[config.mk]
export PLATFORM = asap7
export DESIGN_NAME = cpu_seq_ctrl
export DESIGN_NICKNAME = d
export VERILOG_FILES = /design/src/rtl/cpu_seq_pkg.sv /design/src/rtl/cpu_seq_ctrl_if.sv /design/src/rtl/cpu_seq_decode.sv /design/src/rtl/cpu_seq_ctrl.sv
export SDC_FILE = /design/constraint.sdc
export NUM_CORES = 1
export LEC_CHECK = 0
export ABC_AREA = 1
export BUFFER_PORTS_ARGS = -buffer_cell BUFx2_ASAP7_75t_R
export CAP_MARGIN = 20
export CELL_PAD_IN_SITES_DETAIL_PLACEMENT = 0
export CELL_PAD_IN_SITES_GLOBAL_PLACEMENT = 1
export CORE_MARGIN = 2.5
export CORE_UTILIZATION = 33
export CORNER = TC
export CTS_CLUSTER_DIAMETER = 40
export CTS_CLUSTER_SIZE = 10
export DETAILED_ROUTE_END_ITERATION = 10
export GPL_TIMING_DRIVEN = 1
export HOLD_SLACK_MARGIN = 5.0
export PLACE_DENSITY_LB_ADDON = 0.1
export SYNTH_ARGS = -nofsm -noshare
export SYNTH_HDL_FRONTEND = slang
export SYNTH_SLANG_ARGS = --single-unit
[constraint.sdc]
# times in ps, capacitances in fF
create_clock -name clk -period 330 [get_ports clk]
set_input_delay 33 -clock clk [delete_from_list [all_inputs] [get_ports clk]]
set_output_delay 33 -clock clk [all_outputs]
set_load 3 [all_outputs]
[src/rtl/cpu_seq_pkg.sv]
// cpu_seq_pkg: shared types and encodings for the CPU sequencer.
// Holds the FSM state enum, the RV32 major-opcode constants, the
// instruction-class enum produced by the decoder, and the mux-select
// encodings driven onto the datapath.
package cpu_seq_pkg;

  typedef enum logic [2:0] {
    IDLE,
    F_REQ,
    F_WAIT,
    DECODE,
    EXEC,
    M_REQ,
    M_WAIT,
    TRAP
  } state_t;

  typedef enum logic [2:0] {
    CLS_ALU,
    CLS_LOAD,
    CLS_STORE,
    CLS_BRANCH,
    CLS_JAL,
    CLS_ILLEGAL
  } ins_class_t;

  // Major opcodes (IR[6:0])
  localparam logic [6:0] OPC_OP     = 7'b0110011;
  localparam logic [6:0] OPC_OP_IMM = 7'b0010011;
  localparam logic [6:0] OPC_LOAD   = 7'b0000011;
  localparam logic [6:0] OPC_STORE  = 7'b0100011;
  localparam logic [6:0] OPC_BRANCH = 7'b1100011;
  localparam logic [6:0] OPC_JAL    = 7'b1101111;

  // Bus address select
  localparam logic [1:0] ADDR_PC   = 2'd0;
  localparam logic [1:0] ADDR_ALU  = 2'd1;
  // Bus write-data select
  localparam logic [2:0] DATA_NONE = 3'd0;
  localparam logic [2:0] DATA_RS2  = 3'd2;
  // Register-file write mux
  localparam logic [2:0] REG_ALU   = 3'd0;
  localparam logic [2:0] REG_PC    = 3'd3;
  localparam logic [2:0] REG_LOAD  = 3'd5;
  // PC source
  localparam logic [1:0] PC_PLUS4  = 2'd0;
  localparam logic [1:0] PC_ALU    = 2'd1;
  // ALU operand-1 select
  localparam logic [1:0] ALU1_REG  = 2'd0;
  localparam logic [1:0] ALU1_PC   = 2'd1;

endpackage

[src/rtl/cpu_seq_ctrl_if.sv]
// cpu_seq_ctrl_if: link between the sequencer FSM (master) and the
// instruction decoder (slave). The master presents the latched opcode,
// the slave returns the instruction class and its legality.
interface cpu_seq_ctrl_if;
  import cpu_seq_pkg::*;

  logic [6:0] opcode;
  ins_class_t cls;
  logic       legal;

  modport master (output opcode, input cls, input legal);
  modport slave  (input opcode, output cls, output legal);
endinterface

[src/rtl/cpu_seq_decode.sv]
// cpu_seq_decode: purely combinational classification of the latched
// opcode into an instruction class plus a legality flag.
module cpu_seq_decode
  import cpu_seq_pkg::*;
(
  cpu_seq_ctrl_if.slave dec
);

  // Opcode -> class; anything unrecognised is illegal
  always_comb begin
    dec.cls   = CLS_ILLEGAL;
    dec.legal = 1'b0;
    case (dec.opcode)
      OPC_OP, OPC_OP_IMM: begin dec.cls = CLS_ALU;    dec.legal = 1'b1; end
      OPC_LOAD:           begin dec.cls = CLS_LOAD;   dec.legal = 1'b1; end
      OPC_STORE:          begin dec.cls = CLS_STORE;  dec.legal = 1'b1; end
      OPC_BRANCH:         begin dec.cls = CLS_BRANCH; dec.legal = 1'b1; end
      OPC_JAL:            begin dec.cls = CLS_JAL;    dec.legal = 1'b1; end
      default:            ;
    endcase
  end

endmodule

[src/rtl/cpu_seq_ctrl.sv]
// cpu_seq_ctrl: multi-cycle instruction sequencer (fetch, decode,
// execute, optional memory access). Optional bus watchdog enabled by
// defining CPU_SEQ_TIMEOUT_EN; without it the wait states wait forever.
module cpu_seq_ctrl
  import cpu_seq_pkg::*;
#(
  parameter int unsigned TIMEOUT_CYC = 255,
  parameter logic [31:0] RESET_PC    = 32'h0000_0000
) (
  input  logic        clk,
  input  logic        rst_n,
  input  logic        RUN,
  output logic        start_transaction,
  output logic        mode,
  input  logic        rdata_valid,
  input  logic        write_done,
  input  logic [31:0] rdata,
  output logic [1:0]  addr_CS,
  output logic [2:0]  data_CS,
  output logic [1:0]  PC_CS,
  output logic        PC_mode,
  output logic        PC_EN,
  output logic [2:0]  reg_CS,
  output logic        reg_wen,
  output logic        ALU_mode,
  output logic [1:0]  ALU_CS,
  output logic [31:0] IR,
  output logic [4:0]  rs1,
  output logic [4:0]  rs2,
  output logic [4:0]  rd,
  output logic [31:0] rst_pc,
  output logic        halted
);

  state_t      r_state;
  state_t      w_state_next;
  logic [31:0] r_ir;
  logic        r_halted;
  logic        w_rd_nz;
  logic        w_zero;
  logic        w_is_store;
  logic        w_wd_expired;

  cpu_seq_ctrl_if u_dec_if ();
  assign u_dec_if.opcode = r_ir[6:0];

  cpu_seq_decode u_decode (
    .dec (u_dec_if.slave)
  );

  assign w_rd_nz    = |r_ir[11:7];
  assign w_zero     = (rdata == 32'd0);
  assign w_is_store = (u_dec_if.cls == CLS_STORE);

`ifdef CPU_SEQ_TIMEOUT_EN
  localparam int WD_W = (TIMEOUT_CYC > 255) ? $clog2(TIMEOUT_CYC + 1) : 8;
  logic [WD_W-1:0] r_wd_cnt;
  logic            w_in_wait;

  assign w_in_wait    = (r_state == F_WAIT) || (r_state == M_WAIT);
  // Fires on the last permitted wait cycle so TRAP follows exactly TIMEOUT_CYC waits
  assign w_wd_expired = w_in_wait && (r_wd_cnt == WD_W'(TIMEOUT_CYC - 1));

  // Count consecutive wait-state cycles; every exit from a wait passes a non-wait state
  always_ff @(posedge clk) begin
    if (!rst_n)         r_wd_cnt <= '0;
    else if (w_in_wait) r_wd_cnt <= r_wd_cnt + 1'b1;
    else                r_wd_cnt <= '0;
  end
`else
  assign w_wd_expired = 1'b0;
`endif

  // State, instruction and sticky halt registers
  always_ff @(posedge clk) begin
    if (!rst_n) begin
      r_state  <= IDLE;
      r_ir     <= 32'd0;
      r_halted <= 1'b0;
    end else begin
      r_state <= w_state_next;
      if (r_state == F_WAIT && rdata_valid) r_ir <= rdata;
      if (w_state_next == TRAP)             r_halted <= 1'b1;
    end
  end

  // Next state and strobes; everything is forced low while reset is asserted
  always_comb begin
    w_state_next      = r_state;
    start_transaction = 1'b0;
    mode              = 1'b0;
    addr_CS           = ADDR_PC;
    data_CS           = DATA_NONE;
    PC_CS             = PC_PLUS4;
    PC_mode           = 1'b0;
    PC_EN             = 1'b0;
    reg_CS            = REG_ALU;
    reg_wen           = 1'b0;
    ALU_mode          = 1'b0;
    ALU_CS            = ALU1_REG;
    if (rst_n) begin
      case (r_state)
        IDLE: if (RUN && !r_halted) w_state_next = F_REQ;
        F_REQ: begin
          start_transaction = 1'b1;
          w_state_next      = F_WAIT;
        end
        F_WAIT: begin
          if (rdata_valid)       w_state_next = DECODE;
          else if (w_wd_expired) w_state_next = TRAP;
        end
        DECODE: w_state_next = u_dec_if.legal ? EXEC : TRAP;
        EXEC: begin
          w_state_next = IDLE;
          case (u_dec_if.cls)
            CLS_ALU: begin
              reg_wen = w_rd_nz;
              PC_EN   = 1'b1;
            end
            CLS_BRANCH: begin
              ALU_mode = 1'b1;
              PC_EN    = 1'b1;
              if (w_zero) begin
                PC_mode = 1'b1;
                PC_CS   = PC_ALU;
              end
            end
            CLS_JAL: begin
              reg_wen = w_rd_nz;
              reg_CS  = REG_PC;
              ALU_CS  = ALU1_PC;
              PC_CS   = PC_ALU;
              PC_EN   = 1'b1;
            end
            CLS_LOAD, CLS_STORE: w_state_next = M_REQ;
            default:             w_state_next = TRAP;
          endcase
        end
        M_REQ, M_WAIT: begin
          // Address/direction/data selects stay valid for the whole access
          addr_CS = ADDR_ALU;
          if (w_is_store) begin
            mode    = 1'b1;
            data_CS = DATA_RS2;
          end
          if (r_state == M_REQ) begin
            start_transaction = 1'b1;
            w_state_next      = M_WAIT;
          end else if (w_is_store ? write_done : rdata_valid) begin
            PC_EN        = 1'b1;
            w_state_next = IDLE;
            if (!w_is_store) begin
              reg_wen = w_rd_nz;
              reg_CS  = REG_LOAD;
            end
          end else if (w_wd_expired) begin
            w_state_next = TRAP;
          end
        end
        TRAP:    w_state_next = TRAP;
        default: w_state_next = IDLE;
      endcase
    end
  end

  assign IR     = r_ir;
  assign rs1    = r_ir[19:15];
  assign rs2    = r_ir[24:20];
  assign rd     = r_ir[11:7];
  assign rst_pc = RESET_PC;
  assign halted = r_halted;

endmodule

[asap7_excerpts/config.mk]
# From asap7/config.mk (excerpt)
# A value set with ?= is a default, which the design's own settings replace.
export DONT_USE_CELLS          = *x1p*_ASAP7* *xp*_ASAP7*
export DONT_USE_CELLS          += SDF* ICG*
export PLACE_DENSITY ?= 0.60
export MIN_ROUTING_LAYER       ?= M2
export MIN_CLK_ROUTING_LAYER   ?= M4
export MAX_ROUTING_LAYER       ?= M7
[asap7_excerpts/tech.lef]
# From asap7/lef/asap7_tech_1x_201209.lef (excerpt)
LAYER M2
  TYPE ROUTING ;
  DIRECTION HORIZONTAL ;
  WIDTH 0.018 ;
  PITCH 0.045 0.036 ;
END M2
LAYER M3
  TYPE ROUTING ;
  DIRECTION VERTICAL ;
  PITCH 0.036 ;
  WIDTH 0.018 ;
END M3
LAYER M4
  TYPE ROUTING ;
  DIRECTION HORIZONTAL ;
  PITCH 0.048 ;
  WIDTH 0.024 ;
END M4
LAYER M5
  TYPE ROUTING ;
  DIRECTION VERTICAL ;
  PITCH 0.048 ;
  WIDTH 0.024 ;
END M5
LAYER M6
  TYPE ROUTING ;
  DIRECTION HORIZONTAL ;
  PITCH 0.064 ;
  WIDTH 0.032 ;
END M6
LAYER M7
  TYPE ROUTING ;
  DIRECTION VERTICAL ;
  PITCH 0.064 ;
  WIDTH 0.032 ;
  TYPE ROUTING ;
  DIRECTION VERTICAL ;
END M7
# From asap7/lef/asap7sc7p5t_28_R_1x_220121a.lef (excerpt)
SITE asap7sc7p5t
  CLASS CORE ;
  SIZE 0.054 BY 0.270 ;
END asap7sc7p5t
[asap7_excerpts/setRC.tcl]
# From asap7/setRC.tcl (excerpt)
# Resistance in kohm and capacitance in fF, per um of wire. Final timing uses extracted values instead.
set_layer_rc -layer M2 -resistance 4.62311E-02 -capacitance 1.84542E-01
set_layer_rc -layer M3 -resistance 3.63251E-02 -capacitance 1.53955E-01
set_layer_rc -layer M4 -resistance 2.03083E-02 -capacitance 1.89434E-01
set_layer_rc -layer M5 -resistance 1.93005E-02 -capacitance 1.71593E-01
set_layer_rc -layer M6 -resistance 1.18619E-02 -capacitance 1.76146E-01
set_layer_rc -layer M7 -resistance 1.25311E-02 -capacitance 1.47030E-01
set_wire_rc -signal -resistance 3.23151E-02 -capacitance 1.73323E-01
set_wire_rc -clock -resistance 5.13971E-02 -capacitance 1.44549E-01
[asap7_excerpts/cells.lib]
/* An excerpt, not the whole library; the values are those that the flow read. Cells: for some kinds
   of gate, the type with the most instances after synthesis. It also covers part of the worst setup
   path after synthesis. Some of that path's arcs have their delay table, with only the index points
   near the path's slews and loads. The other tables are samples, cut to their first index points.
   Units and nominal conditions, the same in each file, are given once. Everything else is left out.
   */
/* asap7/lib/NLDM/asap7sc7p5t_AO_RVT_TT_nldm_211120.lib.gz */
library (asap7sc7p5t_AO_RVT_TT_nldm_211120) {
  delay_model : table_lookup;
  capacitive_load_unit (1,ff);
  leakage_power_unit : "1pW";
  time_unit : "1ps";
  voltage_unit : "1V";
  input_threshold_pct_fall : 50;
  input_threshold_pct_rise : 50;
  nom_temperature : 25;
  nom_voltage : 0.7;
  output_threshold_pct_fall : 50;
  output_threshold_pct_rise : 50;
  slew_lower_threshold_pct_fall : 10;
  slew_lower_threshold_pct_rise : 10;
  slew_upper_threshold_pct_fall : 90;
  slew_upper_threshold_pct_rise : 90;
  operating_conditions (PVT_0P7V_25C) {
    process : 1;
    temperature : 25;
    voltage : 0.7;
  }
  lu_table_template (delay_template_7x7_x1) {
    variable_1 : input_net_transition;
    variable_2 : total_output_net_capacitance;
  }
  cell (AOI21x1_ASAP7_75t_R) {
    area : 0.11664;
    pin (Y) {
      direction : output;
      function : "(!A1 * !B) + (!A2 * !B)";
      timing () {
        related_pin : "A2";
        timing_sense : negative_unate;
        timing_type : combinational;
        cell_rise (delay_template_7x7_x1) {
          index_1 ("10, 20");
          index_2 ("0.72, 1.44, 2.88");
          values ( \
            "11.6247, 14.4887, 20.0967", \
            "14.1163, 17.1697, 22.8172" \
          );
        }
      }
    }
    pin (A1) {
      direction : input;
      capacitance : 1.11252;
      rise_capacitance : 1.09883;
      fall_capacitance : 1.11252;
    }
    pin (A2) {
      direction : input;
      capacitance : 0.963289;
      rise_capacitance : 0.963289;
      fall_capacitance : 0.962465;
    }
    pin (B) {
      direction : input;
      capacitance : 1.13437;
      rise_capacitance : 1.13437;
      fall_capacitance : 1.1324;
    }
  }
}
/* asap7/lib/NLDM/asap7sc7p5t_INVBUF_RVT_TT_nldm_220122.lib.gz */
library (asap7sc7p5t_INVBUF_RVT_TT_nldm_211120) {
  lu_table_template (delay_template_7x7_x1) {
    variable_1 : input_net_transition;
    variable_2 : total_output_net_capacitance;
  }
  cell (BUFx2_ASAP7_75t_R) {
    area : 0.0729;
    leakage_power () {
      value : 136.426;
    }
    pin (Y) {
      direction : output;
      function : "A";
    }
    pin (A) {
      direction : input;
      capacitance : 0.534279;
      rise_capacitance : 0.534279;
      fall_capacitance : 0.53423;
    }
  }
  cell (INVx1_ASAP7_75t_R) {
    area : 0.04374;
    leakage_power () {
      value : 51.1588;
    }
    pin (Y) {
      direction : output;
      function : "!A";
      timing () {
        related_pin : "A";
        timing_sense : negative_unate;
        timing_type : combinational;
        cell_fall (delay_template_7x7_x1) {
          index_1 ("20, 40");
          index_2 ("0.72, 1.44, 2.88");
          values ( \
            "10.1061, 13.3743, 18.4017", \
            "13.269, 17.8226, 24.5832" \
          );
        }
      }
    }
    pin (A) {
      direction : input;
      capacitance : 0.619928;
      rise_capacitance : 0.619928;
      fall_capacitance : 0.619647;
    }
  }
}
/* asap7/lib/NLDM/asap7sc7p5t_OA_RVT_TT_nldm_211120.lib.gz */
library (asap7sc7p5t_OA_RVT_TT_nldm_211120) {
  cell (OA21x2_ASAP7_75t_R) {
    area : 0.10206;
    leakage_power () {
      value : 177.822;
    }
    pin (Y) {
      direction : output;
      function : "(A1 * B) + (A2 * B)";
    }
    pin (A1) {
      direction : input;
      capacitance : 0.554684;
      rise_capacitance : 0.547145;
      fall_capacitance : 0.554684;
    }
    pin (A2) {
      direction : input;
      capacitance : 0.584891;
      rise_capacitance : 0.583924;
      fall_capacitance : 0.584891;
    }
    pin (B) {
      direction : input;
      capacitance : 0.572654;
      rise_capacitance : 0.572654;
      fall_capacitance : 0.565111;
    }
  }
}
/* asap7/lib/NLDM/asap7sc7p5t_SEQ_RVT_TT_nldm_220123.lib */
library (asap7sc7p5t_SEQ_RVT_TT_nldm_220123) {
  lu_table_template (delay_template_7x7) {
    variable_1 : input_net_transition;
    variable_2 : total_output_net_capacitance;
  }
  power_lut_template (passive_power_template_7x1) {
    variable_1 : input_transition_time;
  }
  cell (DFFHQNx1_ASAP7_75t_R) {
    area : 0.2916;
    leakage_power () {
      value : 229.737;
    }
    pin (QN) {
      direction : output;
      function : "IQN";
      timing () {
        related_pin : "CLK";
        timing_sense : non_unate;
        timing_type : rising_edge;
        cell_fall (delay_template_7x7) {
          index_1 ("5, 10, 20");
          index_2 ("5.76, 11.52, 23.04");
          values ( \
            "71.3712, 92.0028, 130.155", \
            "73.1098, 93.7363, 131.906", \
            "76.3841, 97.0178, 135.181" \
          );
        }
      }
    }
    pin (CLK) {
      direction : input;
      capacitance : 0.474736;
      rise_capacitance : 0.474467;
      fall_capacitance : 0.474736;
      internal_power () {
        when : "(!D * !QN)";
        fall_power (passive_power_template_7x1) {
          index_1 ("5, 10");
          values ( \
            "0.573837, 0.570405" \
          );
        }
      }
    }
    pin (D) {
      direction : input;
      capacitance : 0.558822;
      rise_capacitance : 0.558822;
      fall_capacitance : 0.555706;
    }
    ff (IQN,IQNN) {
      clocked_on : "CLK";
      next_state : "!D";
    }
  }
}
/* asap7/lib/NLDM/asap7sc7p5t_SIMPLE_RVT_TT_nldm_211120.lib.gz */
library (asap7sc7p5t_SIMPLE_RVT_TT_nldm_211120) {
  lu_table_template (delay_template_7x7_x1) {
    variable_1 : input_net_transition;
    variable_2 : total_output_net_capacitance;
  }
  cell (AND3x1_ASAP7_75t_R) {
    area : 0.08748;
    pin (Y) {
      direction : output;
      function : "(A * B * C)";
      timing () {
        related_pin : "A";
        timing_sense : positive_unate;
        timing_type : combinational;
        cell_rise (delay_template_7x7_x1) {
          index_1 ("10, 20, 40");
          index_2 ("1.44, 2.88, 5.76, 11.52");
          values ( \
            "27.0287, 33.423, 45.264, 68.1175", \
            "29.7847, 36.242, 48.0587, 70.9473", \
            "34.7693, 41.3084, 53.1461, 75.9972" \
          );
        }
      }
    }
    pin (A) {
      direction : input;
      capacitance : 0.589755;
      rise_capacitance : 0.589102;
      fall_capacitance : 0.589755;
    }
    pin (B) {
      direction : input;
      capacitance : 0.553015;
      rise_capacitance : 0.553015;
      fall_capacitance : 0.541101;
    }
    pin (C) {
      direction : input;
      capacitance : 0.55229;
      rise_capacitance : 0.55229;
      fall_capacitance : 0.539277;
    }
  }
  cell (NAND2x1_ASAP7_75t_R) {
    area : 0.08748;
    pin (Y) {
      direction : output;
      function : "(!A) + (!B)";
      timing () {
        related_pin : "B";
        timing_sense : negative_unate;
        timing_type : combinational;
        cell_rise (delay_template_7x7_x1) {
          index_1 ("20, 40, 80");
          index_2 ("0.72, 1.44");
          values ( \
            "13.3084, 16.7799", \
            "17.7759, 22.5123", \
            "24.1527, 30.6965" \
          );
        }
      }
    }
    pin (A) {
      direction : input;
      capacitance : 0.990183;
      rise_capacitance : 0.990183;
      fall_capacitance : 0.953971;
    }
    pin (B) {
      direction : input;
      capacitance : 0.990331;
      rise_capacitance : 0.988843;
      fall_capacitance : 0.990331;
    }
  }
  cell (OR3x1_ASAP7_75t_R) {
    area : 0.08748;
    pin (Y) {
      direction : output;
      function : "(A) + (B) + (C)";
      timing () {
        related_pin : "A";
        timing_sense : positive_unate;
        timing_type : combinational;
        cell_fall (delay_template_7x7_x1) {
          index_1 ("10, 20, 40");
          index_2 ("1.44, 2.88, 5.76, 11.52");
          values ( \
            "30.3813, 36.3023, 46.604, 65.7187", \
            "33.2429, 39.1567, 49.4658, 68.614", \
            "38.7962, 44.7739, 55.0552, 74.2353" \
          );
        }
      }
    }
    pin (A) {
      direction : input;
      capacitance : 0.591509;
      rise_capacitance : 0.591509;
      fall_capacitance : 0.589412;
    }
    pin (B) {
      direction : input;
      capacitance : 0.553062;
      rise_capacitance : 0.541743;
      fall_capacitance : 0.553062;
    }
    pin (C) {
      direction : input;
      capacitance : 0.553348;
      rise_capacitance : 0.540973;
      fall_capacitance : 0.553348;
    }
  }
}
# [Word-level counts from Yosys, hierarchy flattened]
# Cells that the tools add are included.
[totals] output_inout_bits=98 rom_bits=0 latch_bits=0 wordCells=87 memories=0 mem_bits_rw=0 reg_bits=36
[op_classes] n_eq_ne=18 n_shift=0 muxes=53 addsub=0 multipliers=0 reduce_logical=13 n_div=0 n_lt_le_gt_ge=0 n_bitwise=0
[ops] op="$logic_not 32->1" n=1
[ops] op="$mux 1" n=31
[ops] op="$mux 3" n=9
[ops] op="$pmux 3 s7" n=1
[ops] op="$eq 3x3->1 const B" n=6
[ops] op="$pmux 3 s5" n=1
[ops] op="$eq 7x6->1 const B" n=2
[ops] op="$eq 7x7->1 const B" n=2
[ops] op="$eq 3x2->1 const B" n=4
[ops] op="$pmux 3 s2" n=2
[ops] op="$mux 2" n=5
[ops] op="$pmux 1 s2" n=4
[ops] op="$reduce_or 2->1" n=4
[ops] op="$eq 7x2->1 const B" n=1
[ops] op="$eq 7x5->1 const B" n=1
[ops] op="$eq 3x1->1 const B" n=2
[ops] op="$logic_not 3->1" n=2
[ops] op="$reduce_or 6->1" n=1
[ops] op="$reduce_or 5->1" n=1
[ops] op="$reduce_or 3->1" n=1
[ops] op="$logic_and 1x1->1" n=2
[ops] op="$logic_not 1->1" n=1

# [Logic depth before layout (Yosys ltp)]
[logic_depth] depth_word=10 mapped_depth=9

# [By module]
# From an unflattened synthesis, not the netlist that was laid out.
[hier_totals] hier_cells=308 area_unflattened_um2=34.234
[modules_own_cells] module="cpu_seq_ctrl" cells_each=284 seq_area_each_um2=10.498 instances=1 area_per_inst_um2=32.032
[modules_own_cells] module="cpu_seq_decode" cells_each=24 seq_area_each_um2=0.000 instances=1 area_per_inst_um2=2.202

# [Worst setup path after synthesis]
# No wires, ideal clock.
[synth_timing] path_type="register to output" startpoint="register r_ir[6], in the netlist IR[6]" endpoint="output reg_wen" path_stages_with_launch=8 arrival_ps=241.5 slack_ps=55.5 required_time_ps=297.0 path_buffers=0 cell_sequence="DFFHQNx1 NAND3x1 INVx1 AOI21x1 INVx1 OR3x1 NAND2x1 AND3x1"
[synth_via] elab_chain_len=9 elab_cells_between_ends=19
[synth_lines] item="start, declared" line="cpu_seq_ctrl.sv:37" text="logic [31:0] r_ir;"
[synth_lines] item="start signal, assigned" line="cpu_seq_ctrl.sv:82" text="if (r_state == F_WAIT && rdata_valid) r_ir <= rdata;"
[synth_lines] item="$eq 7x6->1 / $eq 7x5->1 (equally long branches)" line="cpu_seq_decode.sv:13" text="case (dec.opcode)"
[synth_lines] item="$reduce_or 2->1"
[synth_lines] item="$pmux 3 s5 (*)" line="cpu_seq_decode.sv:13"
[synth_lines] item="$eq 3x2->1" line="cpu_seq_ctrl.sv:53" text="assign w_is_store = (u_dec_if.cls == CLS_STORE);"
[synth_lines] item="$mux 1 (on tied branches)" line="cpu_seq_ctrl.sv:152, cpu_seq_ctrl.sv:149"
[synth_lines] item="$mux 1" line="cpu_seq_ctrl.sv:149" text="end else if (w_is_store ? write_done : rdata_valid) begin"
[synth_lines] item="$mux 1" line="cpu_seq_ctrl.sv:146" text="if (r_state == M_REQ) begin"
[synth_lines] item="$pmux 1 s2 (*)" line="cpu_seq_ctrl.sv:102" text="case (r_state)"
[synth_lines] item="$mux 1 (*)" line="cpu_seq_ctrl.sv:101" text="if (rst_n) begin"
[synth_lines] item="end, declared" line="cpu_seq_ctrl.sv:24" text="output logic reg_wen,"
# Mark *: on every way between the ends. The rest lies on a longest branch, timed or not.

# [Final worst setup path]
[layout_timing] startpoint="register r_ir[1], in the netlist IR[1]" endpoint="output reg_wen"
# The elaborated chain is that of the path after synthesis.

# [Cells and area after synthesis, for the excerpt's cell types]
[synth_cell_usage] cell_type="OA21x2" n=66 area_um2=6.736
[synth_cell_usage] cell_type="BUFx2" n=63 area_um2=4.593
[synth_cell_usage] cell_type="INVx1" n=43 area_um2=1.881
[synth_cell_usage] cell_type="DFFHQNx1" n=36 area_um2=10.498
[synth_cell_usage] cell_type="NAND2x1" n=14 area_um2=1.225
[synth_cell_usage] cell_type="AOI21x1" n=6 area_um2=0.700
[synth_cell_usage] cell_type="AND3x1" n=3 area_um2=0.262
[synth_cell_usage] cell_type="OR3x1" n=2 area_um2=0.175
[synth_cell_usage] cell_type="types not in the excerpt (23)" n=56 area_um2=6.094
[synth_cell_usage] cell_type="all cells" n=289 area_um2=32.163

# [Slew, load and delay along the worst setup path after synthesis]
# No wires, ideal clock.
[synth_launch] path_type="register to output" launch_clock_arrival_ps=0.0
[synth_arcs] cell_type="DFFHQNx1" arc="CLK -> QN" edge_in_out="rise -> fall" input_transition_ps=0.0 output_load_fF=6.14 cell_delay_ps=71.0 t_out_ps=71.0
[synth_arcs] cell_type="NAND3x1" arc="C -> Y" edge_in_out="fall -> rise" input_transition_ps=55.5 output_load_fF=1.80 cell_delay_ps=36.2 t_out_ps=107.2
[synth_arcs] cell_type="INVx1" arc="A -> Y" edge_in_out="rise -> fall" input_transition_ps=37.8 output_load_fF=1.50 cell_delay_ps=17.6 t_out_ps=124.8
[synth_arcs] cell_type="AOI21x1" arc="A2 -> Y" edge_in_out="fall -> rise" input_transition_ps=19.2 output_load_fF=2.10 cell_delay_ps=19.6 t_out_ps=144.4
[synth_arcs] cell_type="INVx1" arc="A -> Y" edge_in_out="rise -> fall" input_transition_ps=26.3 output_load_fF=0.59 cell_delay_ps=10.4 t_out_ps=154.8
[synth_arcs] cell_type="OR3x1" arc="A -> Y" edge_in_out="fall -> fall" input_transition_ps=10.8 output_load_fF=3.03 cell_delay_ps=37.1 t_out_ps=191.9
[synth_arcs] cell_type="NAND2x1" arc="B -> Y" edge_in_out="fall -> rise" input_transition_ps=27.7 output_load_fF=0.59 cell_delay_ps=14.3 t_out_ps=206.2
[synth_arcs] cell_type="AND3x1" arc="A -> Y" edge_in_out="rise -> rise" input_transition_ps=14.6 output_load_fF=3.00 cell_delay_ps=35.2 t_out_ps=241.5
[synth_capture] arrival_ps=241.5 required_time_ps=297.0 slack_ps=55.5

==> results.py <==
metrics = {
    "outcome": {
        "status": "finished, final reports clean",
    },
    "grt": {
        "overflow": 0,
        "top_usage_layer": "M2",
        "grt_use_total_pct": 5.00,
        "grt_pass1_wl_um": 1390,
        "m3_usage_pct": 8.39,
        "first_global_vias": 2447,
        "grt_use_m4_pct": 3.60,
        "m2_usage_pct": 9.50,
        "grt_max_degree": 22,
    },
    "layout": {
        "area_growth_pct": 27.7,
        "fin_nets": 420,
        "layout.cells.non_filler": 454,
        "drive_gt1_share_pct": 54.9,
        "post-route-cell-area_um2": 41.1,
        "nFillCells": 533,
        "antenna_cells": 0,
        "final_common_cell": "BUFx2",
        "mostFrequentLayoutCells": "BUFx2, OA21x2, INVx1",
    },
    "sta": {
        "slew_headroom_pct": 75.2,
        "setup_viol": 0,
        "worstMarginPinSlew_ps": 79.4,
        "rsz0062_at_grt": "true",
        "worst_clock_skew_ps": 4.65,
        "layout_min_cycle_time_ps": 322,
        "hold_viol_final": 0,
        "fmax_mhz": 3100,
        "min_period_over_period_pct": 97.7,
        "maxSlewViolCount": 0,
    },
    "critical_path": {
        "cp_cell_sequence": "NOR2x2, INVx2, NOR2x1, AOI21x1, INVx1, OR3x1, NAND2x1, AND3x1, BUFx3",
        "path_depth": 9,
        "worstSetupStartpoint": "IR[1]",
        "cp_slowest_cell": "DFFHQNx1",
        "slowest_delay_ps": 69,
        "rrSetupSlack_ps": 55,
        "critPathBufInv": 3,
        "rr_worst_depth": 5,
        "cp_data_arrival_time_ps": 289,
        "crit_type": "flop to output port",
        "cp_top_family": "simple AND/OR/NAND/NOR gates",
        "critical_path.max_fanout": 2,
        "startpoint_type": "flop",
        "reg2reg_from": "r_state[2]",
        "timing.rr.end": "IR[29]",
        "crit_path_end_kind": "output port",
        "cp.required_ps": 297,
        "timing.critical_path.to": "reg_wen",
    },
    "logic_synthesis": {
        "synth_top_area_share_pct": 32.6,
        "seq_area_frac_synth_pct": 32.6,
        "postSynthCellCount": 289,
        "ys_seq_elements": 36,
        "synth_top_cell_by_area": "DFFHQNx1",
        "syn_area_um2": 32.2,
        "syn_avg_cell_area_um2": 0.111,
        "yosys.cell_types.count": 31,
        "synth_warnings": 1,
        "synthTopCellsByArea": "DFFHQNx1, OA21x2, BUFx2",
    },
    "cts": {
        "htree_num_levels": 2,
        "cts_buffer_depth": 2,
        "cts_buffers": 5,
        "cts_sinks": 36,
        "cts_tree": "done",
        "clk_latency_ps": 53,
        "clkTransAtPathRegs_ps": 36,
        "clock-root-buffer": "BUFx2",
    },
    "floorplanning": {
        "num_rows": 35,
        "die_y_um": 14.9,
        "ios": 135,
        "die_area_um2": 221,
        "start_util_pct": 34.6,
        "core_um2": 92.9,
        "fp.dieW_um": 14.9,
    },
    "pwr": {
        "pwr_density_cell_nw_per_um2": 10500,
        "ir_drop_mv": 2.93,
        "leakage_nw": 40.2,
    },
    "min_path": {
        "hp-class": "primary input to flop",
    },
    "route": {
        "wl_um": 946,
        "num_vias": 2478,
        "drt_iter0_markers": 21,
        "viasPerCell": 5.46,
        "dr.pass1.iters": 2,
        "ant_nets": 0,
        "wire_per_inst_um": 2.08,
        "drc": 0,
    },
    "job": {
        "drv_cap": 0,
    },
    "placed_design": {
        "place_area_um2": 38.7,
        "gp_congestion": 0.493,
        "dp_hpwl_um": 812,
        "io_buffers": 97,
        "dp.cells": 435,
    },
}
[through the flow]
stage	TNS [ps]	power (W)	hold slack [ps]	worst slack (ps)	util (%)
6_report	0	0.000431	12.1	7.51	44.2
3_3_place_gp	0	0.000335	67.5	54.2	41.7
3_5_place_dp	0	0.000335	67.4	52.9	41.7
4_1_cts	0	0.000435	10.7	0.798	43.5
2_1_floorplan	0	0.000303	53.4	55.5	-
5_1_grt	-19.6	0.000449	7.23	-7.17	44.2
[area by class of cell]
class                      count  area (µm²)  area share, %
timing repair buffer         115        8.82           21.5
sequential                    36        10.5           25.6
tie                           37        1.62           3.94
tap                           70        2.04           4.97
multi-input combinational    140        14.8           36.1
clock buffer                   8       0.991           2.41
inverter                      48        2.29           5.57
[cells in the mapped netlist]
cell type	number
OR4x1	10
AND2x4	1
AOI21x1	6
OAI22x1	1
INVx5	1
NAND3x2	1
NOR2x2	3
INVx1	43
OA22x2	1
OR3x2	1
INVx3	1
BUFx6f	1
NAND2x2	1
AO21x1	3
NOR3x1	3
OR5x1	1
AND3x1	3
TIELOx1	1
INVx2	2
OA21x2	66
INVx4	1
DFFHQNx1	36
NAND2x1	14
NOR2x1	13
NAND3x1	1
OR2x2	1
OAI21x1	4
BUFx2	63
OR3x1	2
AND2x2	3
OA211x2	1
[routing by layer]
layer  up-vias  wire length (µm)  share of wire (%)
M5           0               107                 11
M2        1209               348                 37
M4          82               116                 12
M1        1021                 -                  -
M6           0                 0                  0
M3         166               373                 39
M7           -                 0                  0
[where the power goes]
| part | internal, W | switching, W | total, W |
|---|---|---|---|
| registers | 0.000159 | 0.00000927 | 0.000168 |
| logic | 0.0000693 | 0.0000950 | 0.000164 |
| clock network | 0.0000539 | 0.0000446 | 0.0000985 |
| total | 0.000282 | 0.000149 | 0.000431 |
[worst reg2reg max path, stage delays in order (launching register included)]
cell and delay [ps]:
DFFHQNx1 82, INVx2 22, OR3x2 64, INVx1 28, BUFx3 36, OA21x2 32
[worst min path at each step]
stage,end,depth (start not counted),start
after global routing,IR[10],3,rdata[10]
after detailed placement,IR[14],2,IR[14]
after floorplan,r_state[0],2,rst_n
after CTS,IR[7],3,rdata[7]
final,IR[7],3,rdata[7]
after global placement,IR[31],2,IR[31]
[timing repair]
| action | 4_1_cts | 5_1_grt |
|---|---|---|
| resized for setup | 3 | 7 |
| setup buffers | 6 | 5 |
| hold buffers | 0 | 0 |
| pin swaps | 3 | 7 |
| endpoints found under the setup margin | 2 | 5 |
[registers in the layout (all words and copies together) (netlist names)]
| register | cells |
|---|---|
| IR | 32 |
| halted | 1 |
| r_state | 3 |
[logic make-up (layout without fill, tap and decap cells)]
| family | after synthesis | after routing | share of synthesized area (%) |
|---|---|---|---|
| and+or+nand+nor | 58 | 58 | 18.8 |
| buffers and inverters | 112 | 171 | 21.8 |
| DFF | 36 | 36 | 32.6 |
| AOI/OAI and AO/OA | 82 | 82 | 26.7 |
| other | 1 | 37 | 0.136 |
(Power assumes the default switching activity.)
